**config.mk**
```make
export PLATFORM = asap7
export DESIGN_NAME = pipeline_hazard_ctrl
export DESIGN_NICKNAME = d
export VERILOG_FILES = /design/src/rtl/cpu_ctrl_pkg.sv /design/src/rtl/sat_counter.sv /design/src/rtl/pipeline_hazard_ctrl.sv
export SDC_FILE = /design/constraint.sdc
export NUM_CORES = 1
export LEC_CHECK = 0
export BUFFER_PORTS_ARGS = -buffer_cell BUFx2_ASAP7_75t_R
export CORE_MARGIN = 2
export CORE_UTILIZATION = 50
export CORNER = BC
export CTS_CLUSTER_SIZE = 20
export DETAILED_ROUTE_END_ITERATION = 7
export GPL_TIMING_DRIVEN = 0
export HOLD_SLACK_MARGIN = 15.0
export PLACE_DENSITY = 0.78
export REMOVE_ABC_BUFFERS = 1
export SETUP_SLACK_MARGIN = 30.0
export SYNTH_ARGS = -nofsm -noshare
export SYNTH_HDL_FRONTEND = slang
export SYNTH_SLANG_ARGS = --single-unit
```
**constraint.sdc**
```tcl
# times in ps, capacitances in fF
create_clock -name clk_i -period 250 [get_ports clk_i]
set_input_delay 75 -clock clk_i [delete_from_list [all_inputs] [get_ports clk_i]]
set_output_delay 75 -clock clk_i [all_outputs]
set_load 1 [all_outputs]
```
**src/rtl/cpu_ctrl_pkg.sv**
```systemverilog
// cpu_ctrl_pkg: shared hazard-controller types and register-address constants
package cpu_ctrl_pkg;
  localparam int REG_ADDR_W = 5;
  localparam logic [REG_ADDR_W-1:0] X0 = 5'd0;
  typedef enum logic [1:0] {IDLE, RUN, MEM_WAIT, FAULT} state_t;
endpackage

```
**src/rtl/sat_counter.sv**
```systemverilog
// sat_counter: unsigned event counter that holds at all-ones instead of wrapping
module sat_counter #(
  parameter int CNT_W = 32
) (
  input  logic             clk_i,
  input  logic             rst_i,
  input  logic             inc_i,
  output logic [CNT_W-1:0] cnt_o
);
  logic [CNT_W-1:0] r_cnt;
  always_ff @(posedge clk_i)
    if (rst_i) r_cnt <= '0;
    else if (inc_i && r_cnt != '1) r_cnt <= r_cnt + 1'b1;
  assign cnt_o = r_cnt;
endmodule

```
**src/rtl/pipeline_hazard_ctrl.sv**
```systemverilog
// pipeline_hazard_ctrl: arbitrates load-use, taken-branch and memory-wait hazards
// into PC / IF-ID / ID-EX controls, with a memory-timeout fault and perf counters.
module pipeline_hazard_ctrl
  import cpu_ctrl_pkg::*;
#(
  parameter int CNT_W   = 32,
  parameter int TIMEOUT = 16
) (
  input  logic                  clk_i,
  input  logic                  rst_i,
  input  logic                  start_i,
  input  logic [REG_ADDR_W-1:0] id_rs1_i,
  input  logic [REG_ADDR_W-1:0] id_rs2_i,
  input  logic                  ex_memread_i,
  input  logic [REG_ADDR_W-1:0] ex_rd_i,
  input  logic                  branch_taken_i,
  input  logic                  dmem_req_i,
  input  logic                  dmem_ack_i,
  output logic                  pc_write_o,
  output logic                  ifid_write_o,
  output logic                  ifid_flush_o,
  output logic                  idex_bubble_o,
  output logic                  pipe_hold_o,
  output logic                  fault_o,
  output logic [CNT_W-1:0]      stall_cnt_o,
  output logic [CNT_W-1:0]      flush_cnt_o
);
  localparam int WAIT_W = $clog2(TIMEOUT + 1);
  state_t            r_state, w_next;
  logic [WAIT_W-1:0] r_wait;
  logic              w_mem_stall, w_adv, w_load_use, w_timeout;
  assign w_mem_stall = r_state == RUN && dmem_req_i && !dmem_ack_i;
  // the ack cycle of a memory wait behaves like RUN minus the memory-wait rule
  assign w_adv      = (r_state == RUN && !w_mem_stall) || (r_state == MEM_WAIT && dmem_ack_i);
  assign w_load_use = ex_memread_i && ex_rd_i != X0 && (ex_rd_i == id_rs1_i || ex_rd_i == id_rs2_i);
  assign w_timeout  = r_wait == WAIT_W'(TIMEOUT - 1);
  always_ff @(posedge clk_i)
    if (rst_i) r_state <= IDLE;
    else r_state <= w_next;
  always_ff @(posedge clk_i)
    if (rst_i) r_wait <= '0;
    else if (w_mem_stall) r_wait <= WAIT_W'(1);
    else if (r_state == MEM_WAIT && !dmem_ack_i) r_wait <= r_wait + 1'b1;
  always_comb begin
    w_next = r_state;
    unique case (r_state)
      IDLE:     w_next = start_i ? RUN : IDLE;
      RUN:      w_next = w_mem_stall ? MEM_WAIT : start_i ? RUN : IDLE;
      MEM_WAIT: w_next = dmem_ack_i ? RUN : w_timeout ? FAULT : MEM_WAIT;
      FAULT:    w_next = FAULT;
    endcase
  end
  always_comb begin
    pc_write_o    = w_adv && !w_load_use;
    ifid_write_o  = w_adv && !w_load_use;
    ifid_flush_o  = w_adv && !w_load_use && branch_taken_i;
    idex_bubble_o = r_state == IDLE || (w_adv && w_load_use);
    pipe_hold_o   = w_mem_stall || (r_state == MEM_WAIT && !dmem_ack_i) || r_state == FAULT;
    fault_o       = r_state == FAULT;
  end
  sat_counter #(.CNT_W(CNT_W)) u_stall_cnt (
    .clk_i(clk_i), .rst_i(rst_i), .inc_i(w_adv && w_load_use), .cnt_o(stall_cnt_o)
  );
  sat_counter #(.CNT_W(CNT_W)) u_flush_cnt (
    .clk_i(clk_i), .rst_i(rst_i), .inc_i(ifid_flush_o), .cnt_o(flush_cnt_o)
  );
endmodule
```
# Word level (Yosys, flattened, before mapping)
# Index checks and enable logic that the tools add are counted.
word_totals:
  n_memories: 0
  reg_bits: 71
  out_inout_bits: 70
  latchBits: 0
  romBits: 0
  ramBits: 0
  inputBits: 22
op_classes:
  bitwise_logic: 0
  mul: 0
  reduce_logical: 24
  addsub: 3
  div: 0
  n_lt_le_gt_ge: 0
  shifts: 0
  eq_ne: 8
  mux: 7
ops:
  columns: ["op", "n"]
  rows:
  - ["adder 32 x 1 -> 32 bit (second input constant)", 2]
  - ["!= test 32 bit (second input constant)", 2]
  - ["logical AND 1 bit", 12]
  - ["== test 5 bit", 2]
  - ["case mux 2 bit (4 select lines)", 1]
  - ["adder 5 x 1 -> 5 bit (second input constant)", 1]
  - ["== test 5 x 4 -> 1 bit (second input constant)", 1]
  - ["logical OR 1 bit", 5]
  - ["nonzero test 5 bit", 1]
  - ["== test 2 bit (second input constant)", 2]
  - ["2-to-1 mux 1 bit", 4]
  - ["2-to-1 mux 2 bit", 2]
  - ["zero test 1 bit", 3]
  - ["== test 2 x 1 -> 1 bit (second input constant)", 1]
  - ["zero test 2 bit", 1]
  - ["nonzero test 2 bit", 1]
  - ["OR reduction 2 bit", 1]

# Depth between registers and ports, before layout
# Gate-level depths: netlist of run 1.
depth:
  depth_word: 9
  depth_mapped: 8

# Cells and area by module
# A second synthesis of run 1 with hierarchy kept.
unflattened:
  cells_unflattened: 469
  hier_area_um2: 59.020
modules_own_cells:
  columns: ["module", "seq_area_each_um2", "cells_per_inst", "instances", "area_each_um2"]
  rows:
  - ["sat_counter", 9.331, 198, 2, 24.903]
  - ["pipeline_hazard_ctrl", 2.041, 73, 1, 9.215]

# Worst setup path before layout of run 1
# OpenSTA, ideal clock, no wires.
synth_timing:
  path_type: "input -> register"
  startpoint: "in id_rs1_i[1]"
  endpoint: "reg u_stall_cnt.r_cnt[29] (netlist: u_stall_cnt.cnt_o[29])"
  n_path_buf: 0
  path_stages: 6
  setup_slack_ps: -7.5
  t_arrival_ps: 242.4
  cell_sequence: "XOR2x2 -> OR5x1 -> AOI221x1 -> AND4x1 -> AND5x1 -> AO21x1"
synth_between:
  elab_chain_cells: 5
synth_lines:
  columns: ["item", "line", "text"]
  rows:
  - ["start, declared", "pipeline_hazard_ctrl.sv:12", "input logic [REG_ADDR_W-1:0] id_rs1_i,"]
  - ["== test 5 bit", "pipeline_hazard_ctrl.sv:35", "assign w_load_use = ex_memread_i && ex_rd_i != X0 && (ex_rd_i == id_rs1_i || ex_rd_i == id_rs2_i);"]
  - ["logical OR 1 bit", "pipeline_hazard_ctrl.sv:35", null]
  - ["logical AND 1 bit", "pipeline_hazard_ctrl.sv:35", null]
  - ["logical AND 1 bit", "pipeline_hazard_ctrl.sv:62", ".clk_i(clk_i), .rst_i(rst_i), .inc_i(w_adv && w_load_use), .cnt_o(stall_cnt_o)"]
  - ["logical AND 1 bit", "sat_counter.sv:13", "else if (inc_i && r_cnt != '1) r_cnt <= r_cnt + 1'b1;"]
  - ["end signal, assigned", "sat_counter.sv:13", null]
  - ["end, declared", "sat_counter.sv:10", "logic [CNT_W-1:0] r_cnt;"]
# Every way passes these cells.
# A chain may end at the register's enable or synchronous reset.

# Worst setup path in the final report of run 1
layout_timing:
  startpoint: "in ex_rd_i[0]"
  endpoint: "out ifid_flush_o"
layout_between:
  elab_chain_cells: 6
  elab_cells_between_ends: 9
layout_lines:
  columns: ["item", "line", "text"]
  rows:
  - ["start, declared", "pipeline_hazard_ctrl.sv:15", "input logic [REG_ADDR_W-1:0] ex_rd_i,"]
  - ["== test 5 bit or nonzero test 5 bit (tied branches)", "pipeline_hazard_ctrl.sv:35", null]
  - ["logical OR 1 bit or logical AND 1 bit (tied branches)", "pipeline_hazard_ctrl.sv:35", null]
  - ["logical AND 1 bit *", "pipeline_hazard_ctrl.sv:35", null]
  - ["zero test 1 bit *", "pipeline_hazard_ctrl.sv:56", "ifid_flush_o = w_adv && !w_load_use && branch_taken_i;"]
  - ["logical AND 1 bit * (2 in series)", "pipeline_hazard_ctrl.sv:56", null]
  - ["end, declared", "pipeline_hazard_ctrl.sv:21", "output logic ifid_flush_o,"]
# Every way passes the cells marked *; elsewhere a longest branch is shown, timed or not.

==> results of run 1 <==
==> metrics by stage <==
| stage | instances | instance area [um2] | total power [uW] | util, % | hold WS, ps |
|---|---|---|---|---|---|
| detailed placement | 598 | 63.5 | 499 | 58.5 | 38.6 |
| global placement | 598 | 63.5 | 499 | 58.5 | 38.3 |
| CTS | 666 | 72.5 | 838 | 66.8 | 39.5 |
| finish | 693 | 76.1 | 843 | 70.1 | 40.2 |
| floorplan | 431 | 54.7 | 479 | - | 36.5 |
| global route | 693 | 76.1 | 862 | 70.1 | 42.3 |
==> cell families (layout without fill, tap and decap cells) <==
| logic type | count (synthesis) | after routing | synth area share [%] |
|---|---|---|---|
| flops | 71 | 71 | 36.4 |
| buf+inv | 106 | 257 | 10.1 |
| simple gates | 153 | 160 | 25.9 |
| xor+xnor | 16 | 16 | 4.51 |
| compound gates | 111 | 113 | 23.1 |
==> cell type report <==
cell class	instances	area (um2)
fill	549	32.5
clock buffer	16	1.94
inverter	80	3.56
tap	76	2.22
sequential	71	20.9
multi-input combinational	289	32.9
timing repair buffer	161	14.7
==> worst paths after layout <==
path | from | depth (start not counted) | to | slack [ps]
max reg2reg | r_state[0]$_SDFF_PP0_ | 8 | u_flush_cnt.cnt_o[14]$_SDFFE_PP0P_ | 19
min reg2reg | u_stall_cnt.cnt_o[31]$_SDFFE_PP0P_ | 1 | u_stall_cnt.cnt_o[31]$_SDFFE_PP0P_ | 40
min | u_stall_cnt.cnt_o[31]$_SDFFE_PP0P_ | 1 | u_stall_cnt.cnt_o[31]$_SDFFE_PP0P_ | 40
max | ex_rd_i[0] | 6 | ifid_flush_o | -20
==> power groups by stage <==
stage               clock (uW)  combinational, uW  sequential [uW]
global route               356               76.4              429
CTS                        340               68.6              429
global placement             0               51.8              447
floorplan                    0               32.0              447
detailed placement           0               52.3              447
finish                     340               73.7              429
==> synth_stat cells <==
library cell / number / area share, %
OA211x2: 19 / 3.9
OR5x1: 9 / 1.8
AND5x1: 4 / 0.82
OR3x2: 1 / 0.18
DFFHQNx1: 71 / 36
BUFx4f: 1 / 0.20
AND2x2: 7 / 1.1
AO211x2: 1 / 0.41
OR3x1: 29 / 4.5
AO32x1: 1 / 0.20
OA21x2: 17 / 3.0
NAND2x1: 13 / 2.0
NOR3x1: 7 / 2.0
NOR2x1: 24 / 3.7
AOI221x1: 3 / 1.1
AND3x1: 21 / 3.2
AO221x1: 2 / 0.51
XNOR2x2: 6 / 1.7
BUFx2: 15 / 1.9
OAI21x1: 20 / 4.1
AO21x1: 25 / 3.8
AND4x1: 3 / 0.54
AOI21x1: 11 / 2.3
XOR2x2: 10 / 2.8
AOI211x1: 11 / 3.4
BUFx3: 7 / 1.1
OR4x1: 28 / 5.0
AO31x2: 1 / 0.41
OR2x2: 7 / 1.1
INVx1: 80 / 6.1
BUFx6f: 3 / 0.77
==> state kept, by name, summed over array words and instances, names as in the netlist <==
name and flops:
u_flush_cnt.cnt_o 32, r_wait 5, r_state 2, u_stall_cnt.cnt_o 32
==> layer usage <==
metal	up-vias	GRT usage, %	routed length [um]
M1	1906	-	-
M7	-	0	0
M4	67	2.67	159
M6	0	0	0
M3	350	16.0	727
M2	2582	16.2	482
M5	0	2.88	67
==> what timing repair did <==
action,CTS,global route
resized for setup,71,17
endpoints found under the hold margin,0,0
pin swaps,37,54
cloned,5,4
endpoints found under the setup margin,74,49
setup buffers,47,23
hold buffers,0,0
==> flow_metrics.tcl, run 1 <==
set metrics [dict create \
    status "complete, but fails checks" \
    violations "negative setup slack" \
    pwr-share-comb_pct 8.8 \
    ys_seq_area_share_pct 36.4 \
    rows 38 \
    worstSetupEndpointType "output port" \
    numCtsBuffers 9 \
    yosysUniqueCellTypes 31 \
    path_class "in -> out" \
    fin_crit_sh_pct 108 \
    viasPerCell 7.08 \
    wl_per_cell_um 2.07 \
    nNetsFinal 634 \
    start_util_pct 52.4 \
    internal-power_uw 649 \
    layout_common_cells "86 x BUFx2, 77 x INVx1, 63 x BUFx3" \
    final_common_cell "BUFx2" \
    max-clock-path-buffers 2 \
    wirelength_mm 1.44 \
    io_pins 92 \
    initialDrtViolationCount 101 \
    htree_levels 3 \
    fmax_ghz 3.70 \
    coreArea_um2 109 \
    antenna_violating_nets_post_route 0 \
    period_minus_slack_ps 270 \
    cts.clk_slew.worst_paths_ps 26 \
    pre_cts_ws_ps -102 \
    final_hold_viol_count 0 \
    crit_family "simple AND/OR/NAND/NOR gates" \
    cp_max_fo 3 \
    grt_pass1_wl_mm 2.23 \
    synth_seq_cells 71 \
    p_sw_share_pct 22.9 \
    finClkSkew_ps 4.25 \
    slew_headroom_pct 60.8 \
    crit_path_top_delay_cell "OR5x1" \
    first_pass_iters 4 \
    ir_worst_vdd_v 0.00531 \
    critical_path_required_ps 175 \
    syn_avg_cell_area_um2 0.125 \
    p_clk_share_pct 40.4 \
    worstSetupStartpointType "input pin" \
    drv_slew 0 \
    worstMarginPinSlew_ps 125 \
    syn2layout_area_growth_pct 33.7 \
    fp.dieH_um 14.7 \
    vias 4905 \
    antenna_cells 0 \
    grt_max_degree 48 \
    die_area_um2 215 \
    grt_setup_unrepaired "yes" \
    synth_area_um2 56.9 \
    cts_tree "done" \
    syn_inst 457 \
    die_width_um 14.7 \
    drive_gt1_share_pct 46.2 \
    numClockSinks 71 \
    fin_ws_ps -20.4 \
    yosys_warnings 1 \
    place.gp.congestion 0.543 \
    drc 0 \
    setup_violations 4 \
    power_density_mw_per_mm2 11100 \
    critical_path_buf_inv_count 2 \
    grt_pass1_vias 4567 \
    crit_arrival_ps 195 \
    post-dp-hpwl_um 897 \
    hold_class "reg -> reg" \
    cap_violations 0 \
    path_cells "BUFx6f > XOR2x2 > OR5x1 > AOI21x1 > NOR2x1 > BUFx3" \
    setup_tns_ps -69.4 \
    leakage_uw 0.0555 \
    overflow 0 \
    seqPwrFrac_pct 50.9 \
    grtUsageTotal_pct 7.78 \
    cts-root-buf "BUFx2" \
    cpPeakStageDelay_ps 40 \
    p_switching_uw 193 \
    clock_latency_ps 47 \
    portBuffers 91 \
]
Note: power is estimated with default switching activity, not from simulation.
==> run 2, diff against run 1 <==
--- a/config.mk
+++ b/config.mk
@@ -5,15 +5,15 @@
 export SDC_FILE = /design/constraint.sdc
 export NUM_CORES = 1
 export LEC_CHECK = 0
+export ABC_AREA = 1
 export BUFFER_PORTS_ARGS = -buffer_cell BUFx2_ASAP7_75t_R
-export CORE_MARGIN = 2
-export CORE_UTILIZATION = 50
+export CORE_UTILIZATION = 53
 export CORNER = BC
 export CTS_CLUSTER_SIZE = 20
 export DETAILED_ROUTE_END_ITERATION = 7
 export GPL_TIMING_DRIVEN = 0
 export HOLD_SLACK_MARGIN = 15.0
-export PLACE_DENSITY = 0.78
+export PLACE_DENSITY = 0.79
 export REMOVE_ABC_BUFFERS = 1
 export SETUP_SLACK_MARGIN = 30.0
 export SYNTH_ARGS = -nofsm -noshare
==> run 2 against run 1 <==
- the run still ends with negative setup slack unresolved
- non-clock buffer count unchanged
- synthesized cell count up 45%
- combinational power up 110%
- count of clock-buffer cells in the layout down 2
- power up 7.1%
- critical path type is now reg -> out
- clock skew down 1.5 ps
- sequential power up 3%
- largest power group unchanged
- via count up 20%
==> flow_metrics.tcl, run 2 <==
set metrics [dict create \
    status "complete, but fails checks" \
    violations "negative setup slack" \
    first_pass_iters 2 \
    place.gp.congestion 0.548 \
    drc 0 \
    dpl-instance-area_um2 87.2 \
    cts_tree "done" \
    grt_setup_unrepaired "yes" \
    cpPeakStageDelay_ps 45 \
    die_width_um 14.3 \
    yosysMostFrequentCell "NOR2x1" \
    drive_gt1_share_pct 44.3 \
    postCtsHoldBufs 0 \
    crit_arrival_ps 196 \
    ys_dominant_reg_cell "DFFHQNx1" \
    start_util_pct 53.7 \
    syn2layout_area_growth_pct 26.1 \
    io_pins 92 \
    max-clock-path-buffers 2 \
    fillers 724 \
    critical_path_buf_inv_count 4 \
    syn_avg_cell_area_um2 0.120 \
    cap_violations 0 \
    synth_top_area_share_pct 26.0 \
    numCtsBuffers 9 \
    drv_slew 0 \
    synthTopCellsByCount "108 x NOR2x1, 100 x NAND2x1, 89 x INVx1, 71 x DFFHQNx1, 56 x AOI21x1" \
    final_hold_viol_count 0 \
    reg2reg_slack_ps 12 \
    fin_ws_ps -20.7 \
    power_density_mw_per_mm2 8990 \
    viasPerCell 6.45 \
    clock_latency_ps 47 \
    wirelength_mm 1.67 \
    rows 45 \
    finClkSkew_ps 2.71 \
    grtUsageTotal_pct 9.75 \
    cts.clk_slew.worst_paths_ps 17 \
    crit_path_top_delay_cell "DFFHQNx2" \
    fmax_ghz 3.69 \
    antenna_violating_nets_post_route 0 \
    fin_total_pwr_uw 903 \
    yosysUniqueCellTypes 28 \
    crit_family "flip-flops" \
    fin_crit_sh_pct 108 \
    overflow 0 \
    worstSetupEndpointType "output port" \
    period_minus_slack_ps 271 \
    numClockSinks 71 \
    initialDrtViolationCount 91 \
    worstMarginPinSlew_ps 198 \
    slew_headroom_pct 38.1 \
    post-dp-hpwl_mm 1.13 \
    whs_ps 42.9 \
    cp_max_fo 4 \
    layout_common_cells "94 x NOR2x1, 84 x BUFx2, 80 x INVx1" \
    ir_worst_vdd_v 0.00359 \
    path_class "reg -> out" \
    critical_path_required_ps 175 \
    synth_area_leader_cell "DFFHQNx1" \
    grt_pass1_wl_mm 2.60 \
    yosys_warnings 1 \
    ys_seq_area_share_pct 26.0 \
    fp.dieH_um 14.3 \
    leakage_uw 0.0720 \
    setup_violations 5 \
    worstSetupStartpointType "flip-flop" \
    synth.area.top_cells "DFFHQNx1 26%, NOR2x1 12%, NAND2x1 11%, XOR2x2 9.3%, AOI21x1 8.2%" \
    syn_inst 663 \
    portBuffers 91 \
    crit_top_cell "INVx2" \
    die_area_um2 203 \
    path_cells "INVx2 > NAND2x1 > AO21x1 > OA21x2 > INVx4 > NAND3x2 > INVx2 > BUFx3" \
    antenna_cells 0 \
    cts-root-buf "BUFx4" \
    coreArea_um2 148 \
    grt_max_degree 51 \
    synth_area_um2 79.6 \
    wl_per_cell_um 1.83 \
    final_area_um2 100 \
    nNetsFinal 839 \
    synth_seq_cells 71 \
    vias 5866 \
    grt_pass1_vias 5653 \
    hold_class "reg -> reg" \
    ys_async_sr_fraction_pct 0 \
    htree_levels 3 \
    final_common_cell "NOR2x1" \
]
## run 2: logic make-up (layout without fill, tap and decap cells)
kind of cell,Yosys count,in the layout,synth area share [%]
buffers and inverters,116,270,7.86
AO/OA/AOI/OAI,117,117,16.4
XOR/XNOR,54,54,10.9
AND/OR/NAND/NOR,305,308,38.8
flip-flops,71,71,26.0
## run 2: through the flow
step | util [%] | instances | setup TNS [ps] | worst slack, ps
final | 67.7 | 910 | -75.7 | -20.7
after global routing | 67.7 | 910 | -116 | -28.7
after detailed placement | 58.8 | 824 | -6623 | -148
after global placement | 58.6 | 823 | -7053 | -148
after CTS | 64.0 | 889 | -66.4 | -18.0
after floorplan | - | 642 | -2687 | -54.6
## run 2: worst reg2reg max path: cells and delay by family, from the launching register on
family	cells	stage delay, ps
compound gates	4	71
simple gates	3	26
flops	1	46
buf+inv	5	82
## run 2: path summary, 6_finish.rpt
kind / from / to / cells after the start
setup reg to reg: r_state[0]$_SDFF_PP0_ / u_stall_cnt.cnt_o[18]$_SDFFE_PP0P_ / 12
hold / removal: r_wait[2]$_SDFFE_PP0P_ / r_wait[2]$_SDFFE_PP0P_ / 1
setup / recovery: r_state[0]$_SDFF_PP0_ / ifid_flush_o / 8
hold reg to reg: r_wait[2]$_SDFFE_PP0P_ / r_wait[2]$_SDFFE_PP0P_ / 1
## run 2: layout make-up
cell class / instances / area [um2] / share of cell area, %
Multi-Input combinational cell: 479 / 56.3 / 56.1
Timing Repair Buffer: 161 / 14.4 / 14.4
Sequential cell: 71 / 20.8 / 20.8
Inverter: 95 / 4.58 / 4.56
Clock buffer: 14 / 1.60 / 1.60
Tap cell: 90 / 2.62 / 2.61
## run 2: where the power goes
group          total, uW  switching, uW  internal [uW]
registers            444           7.31            437
logic                156           83.4           72.1
clock network        302            148            155
## run 2: repair_timing
action / CTS / global route
endpoints found under the hold margin: 0 / 0
gates resized for setup: 42 / 77
cloned: 4 / 2
setup endpoints to repair: 74 / 71
pin swaps: 30 / 71
setup buffers: 47 / 19
## run 2: per-layer routing
| layer | wire length [um] | vias to the layer above | track usage, % | share of wire, % |
|---|---|---|---|---|
| M1 | - | 2366 | - | - |
| M2 | 567 | 3137 | 19.5 | 34 |
| M3 | 915 | 296 | 21.7 | 55 |
| M4 | 138 | 67 | 3.06 | 8.3 |
| M5 | 47 | 0 | 2.63 | 2.8 |
| M6 | 0 | 0 | 0 | 0 |
| M7 | 0 | - | 0 | 0 |
==> run 3, diff against run 2 <==
--- a/config.mk
+++ b/config.mk
@@ -6,16 +6,20 @@
 export NUM_CORES = 1
 export LEC_CHECK = 0
 export ABC_AREA = 1
+export ABC_CLOCK_PERIOD_IN_PS = 250
 export BUFFER_PORTS_ARGS = -buffer_cell BUFx2_ASAP7_75t_R
-export CORE_UTILIZATION = 53
+export CELL_PAD_IN_SITES_DETAIL_PLACEMENT = 1
+export CELL_PAD_IN_SITES_GLOBAL_PLACEMENT = 1
+export CORE_UTILIZATION = 41
 export CORNER = BC
 export CTS_CLUSTER_SIZE = 20
 export DETAILED_ROUTE_END_ITERATION = 7
 export GPL_TIMING_DRIVEN = 0
 export HOLD_SLACK_MARGIN = 15.0
-export PLACE_DENSITY = 0.79
+export PLACE_DENSITY_LB_ADDON = 0.1
 export REMOVE_ABC_BUFFERS = 1
 export SETUP_SLACK_MARGIN = 30.0
+export SLEW_MARGIN = 20
 export SYNTH_ARGS = -nofsm -noshare
 export SYNTH_HDL_FRONTEND = slang
 export SYNTH_SLANG_ARGS = --single-unit
==> run 3 against run 2 <==
- the run still ends with negative setup slack unresolved
- power shrank 1.6%
- core utilization fell by 14 points
- clock power decreased by 6.6%
- register-to-register slack barely moved
- critical path depth stayed put
- die area is 25% higher
- sequential power about the same
- sequential cell count unchanged
- design area grew 2.9%
- critical endpoint is now pipe_hold_o
==> flow_metrics.tcl, run 3 (synthesis gave the netlist of run 2 again) <==
set metrics [dict create \
    status "complete, but fails checks" \
    violations "negative setup slack" \
    path_cells "BUFx3 > BUFx6f > NAND2x1 > NOR2x1 > INVx2 > NAND2x1 > AO21x1 > BUFx3" \
    io_pins 92 \
    grt_max_degree 51 \
    grt_pass1_wl_mm 2.89 \
    coreArea_um2 191 \
    wl_m4_um 108 \
    final_common_cell "NOR2x1" \
    cp_max_fo 4 \
    fmax_ghz 3.65 \
    cts_tree "done" \
    fin_ws_ps -24.0 \
    cts-root-buf "BUFx4" \
    hold_class "reg -> reg" \
    numCtsBuffers 9 \
    syn2layout_area_growth_pct 29.8 \
    finClkSkew_ps 3.28 \
    endpoint "pipe_hold_o" \
    die_width_um 15.9 \
    initialDrtViolationCount 63 \
    crit_family "buffers and inverters" \
    path_class "reg -> out" \
    nNetsFinal 865 \
    drive_gt1_share_pct 46.5 \
    grt_pass1_vias 5941 \
    cp.depth 8 \
    drv_slew 0 \
    start_util_pct 41.7 \
    clock_latency_ps 48 \
    wl_per_cell_um 2.02 \
    m3_wirelength_um 987 \
    pre_cts_ws_ps -156 \
    r2r_end "u_stall_cnt.cnt_o[6]$_SDFFE_PP0P_" \
    slew_headroom_pct 49.7 \
    rows 51 \
    fin_crit_sh_pct 110 \
    cap_violations 0 \
    wirelength_mm 1.92 \
    place.gp.congestion 0.556 \
    first_pass_iters 3 \
    internal-power_uw 630 \
    leakage_uw 0.0760 \
    crit_arrival_ps 199 \
    route.layer.m2.wl_um 765 \
    drc 0 \
    vias 5925 \
    ir_worst_vdd_v 0.00240 \
    seqPwrFrac_pct 49.9 \
    max-clock-path-buffers 2 \
    cts.clk_slew.worst_paths_ps 18 \
    p_clk_share_pct 31.8 \
    numClockSinks 71 \
    reg2reg_slack_ps 12 \
    whs_ps 43.4 \
    p_switching_uw 258 \
    post-dp-hpwl_mm 1.27 \
    final_hold_viol_count 0 \
    die_area_um2 254 \
    rr_worst_depth 12 \
    worstMarginPinSlew_ps 161 \
    grt_setup_unrepaired "yes" \
    viasPerCell 6.24 \
    grtUsageTotal_pct 9.09 \
    antenna_cells 0 \
    pwr-share-comb_pct 18.3 \
    worstSetupEndpointType "output port" \
    setup_violations 5 \
    power_density_mw_per_mm2 8590 \
    cpPeakStageDelay_ps 46 \
    fp.dieH_um 15.9 \
    critical_path_required_ps 175 \
    worstSetupStartpointType "flip-flop" \
    startpoint "r_state[0]$_SDFF_PP0_" \
    r2r_start "r_state[0]$_SDFF_PP0_" \
    overflow 0 \
    postCtsHoldBufs 0 \
    layout_common_cells "94 x NOR2x1, 80 x BUFx2, 76 x BUFx3" \
    critical_path_buf_inv_count 4 \
    htree_levels 3 \
    p_sw_share_pct 29.1 \
    crit_path_top_delay_cell "DFFHQNx2" \
    period_minus_slack_ps 274 \
    portBuffers 91 \
    antenna_violating_nets_post_route 0 \
]
-- run 3: changes by cell type in the layout (fill, tap and decap cells not counted), moves of 2 or more --
| cell | previous run | this run |
|---|---|---|
| INVx2 | 10 | 14 |
| BUFx3 | 56 | 76 |
| BUFx12 | 3 | 0 |
| BUFx4f | 2 | 4 |
| INVx1 | 80 | 74 |
| INVx3 | 1 | 6 |
| BUFx6f | 20 | 27 |
| BUFx2 | 84 | 80 |
-- run 3: worst min path at each step --
| stage | startpoint | to | cells after the start |
|---|---|---|---|
| 6_report | r_wait[2]$_SDFFE_PP0P_ | r_wait[2]$_SDFFE_PP0P_ | 1 |
| 2_1_floorplan | r_wait[2]$_SDFFE_PP0P_ | r_wait[2]$_SDFFE_PP0P_ | 1 |
| 4_1_cts | r_wait[2]$_SDFFE_PP0P_ | r_wait[2]$_SDFFE_PP0P_ | 1 |
| 3_3_place_gp | r_wait[2]$_SDFFE_PP0P_ | r_wait[2]$_SDFFE_PP0P_ | 1 |
| 5_1_grt | r_wait[2]$_SDFFE_PP0P_ | r_wait[2]$_SDFFE_PP0P_ | 1 |
| 3_5_place_dp | r_wait[2]$_SDFFE_PP0P_ | r_wait[2]$_SDFFE_PP0P_ | 1 |
-- run 3: per-stage QoR --
| step | power, uW | instances | util [%] | setup TNS (ps) | instance area (um2) |
|---|---|---|---|---|---|
| floorplan | 550 | 642 | - | -2687 | 77.6 |
| global placement | 587 | 835 | 45.7 | -7697 | 87.2 |
| detailed placement | 589 | 836 | 45.8 | -7325 | 87.5 |
| CTS | 874 | 900 | 49.8 | -89.8 | 95.3 |
| global route | 912 | 949 | 54.1 | -127 | 103 |
| finish | 888 | 949 | 54.1 | -85.6 | 103 |
-- run 3: cell type report --
| class | instances | area (um2) |
|---|---|---|
| Clock buffer | 12 | 1.22 |
| Sequential cell | 71 | 20.8 |
| Tap cell | 102 | 2.97 |
| Timing Repair Buffer | 187 | 17.1 |
| Clock inverter | 3 | 0.219 |
| Multi-Input combinational cell | 479 | 56.2 |
| Inverter | 95 | 4.72 |
| Fill cell | 1391 | 87.8 |
-- run 3: power groups by stage --
stage	combinational (uW)	clock, uW	sequential (uW)
floorplan	90.0	0	460
global placement	127	0	460
detailed placement	128	0	460
CTS	145	286	443
global route	170	299	443
finish	163	282	443
-- run 3: what timing repair did --
| action | in CTS | in global routing |
|---|---|---|
| gates resized for setup | 47 | 91 |
| gates cloned | 3 | 4 |
| pin swaps | 28 | 57 |
| endpoints found under the setup margin | 74 | 74 |
| setup buffers | 46 | 45 |
-- run 3: layer usage --
layer | track usage (%) | vias to the layer above | share of wire, %
M4 | 2.18 | 62 | 5.6
M5 | 2.34 | 0 | 2.8
M3 | 19.7 | 187 | 52
M1 | - | 2419 | -
M7 | 0 | - | 0
M6 | 0 | 0 | 0
M2 | 19.6 | 3257 | 40
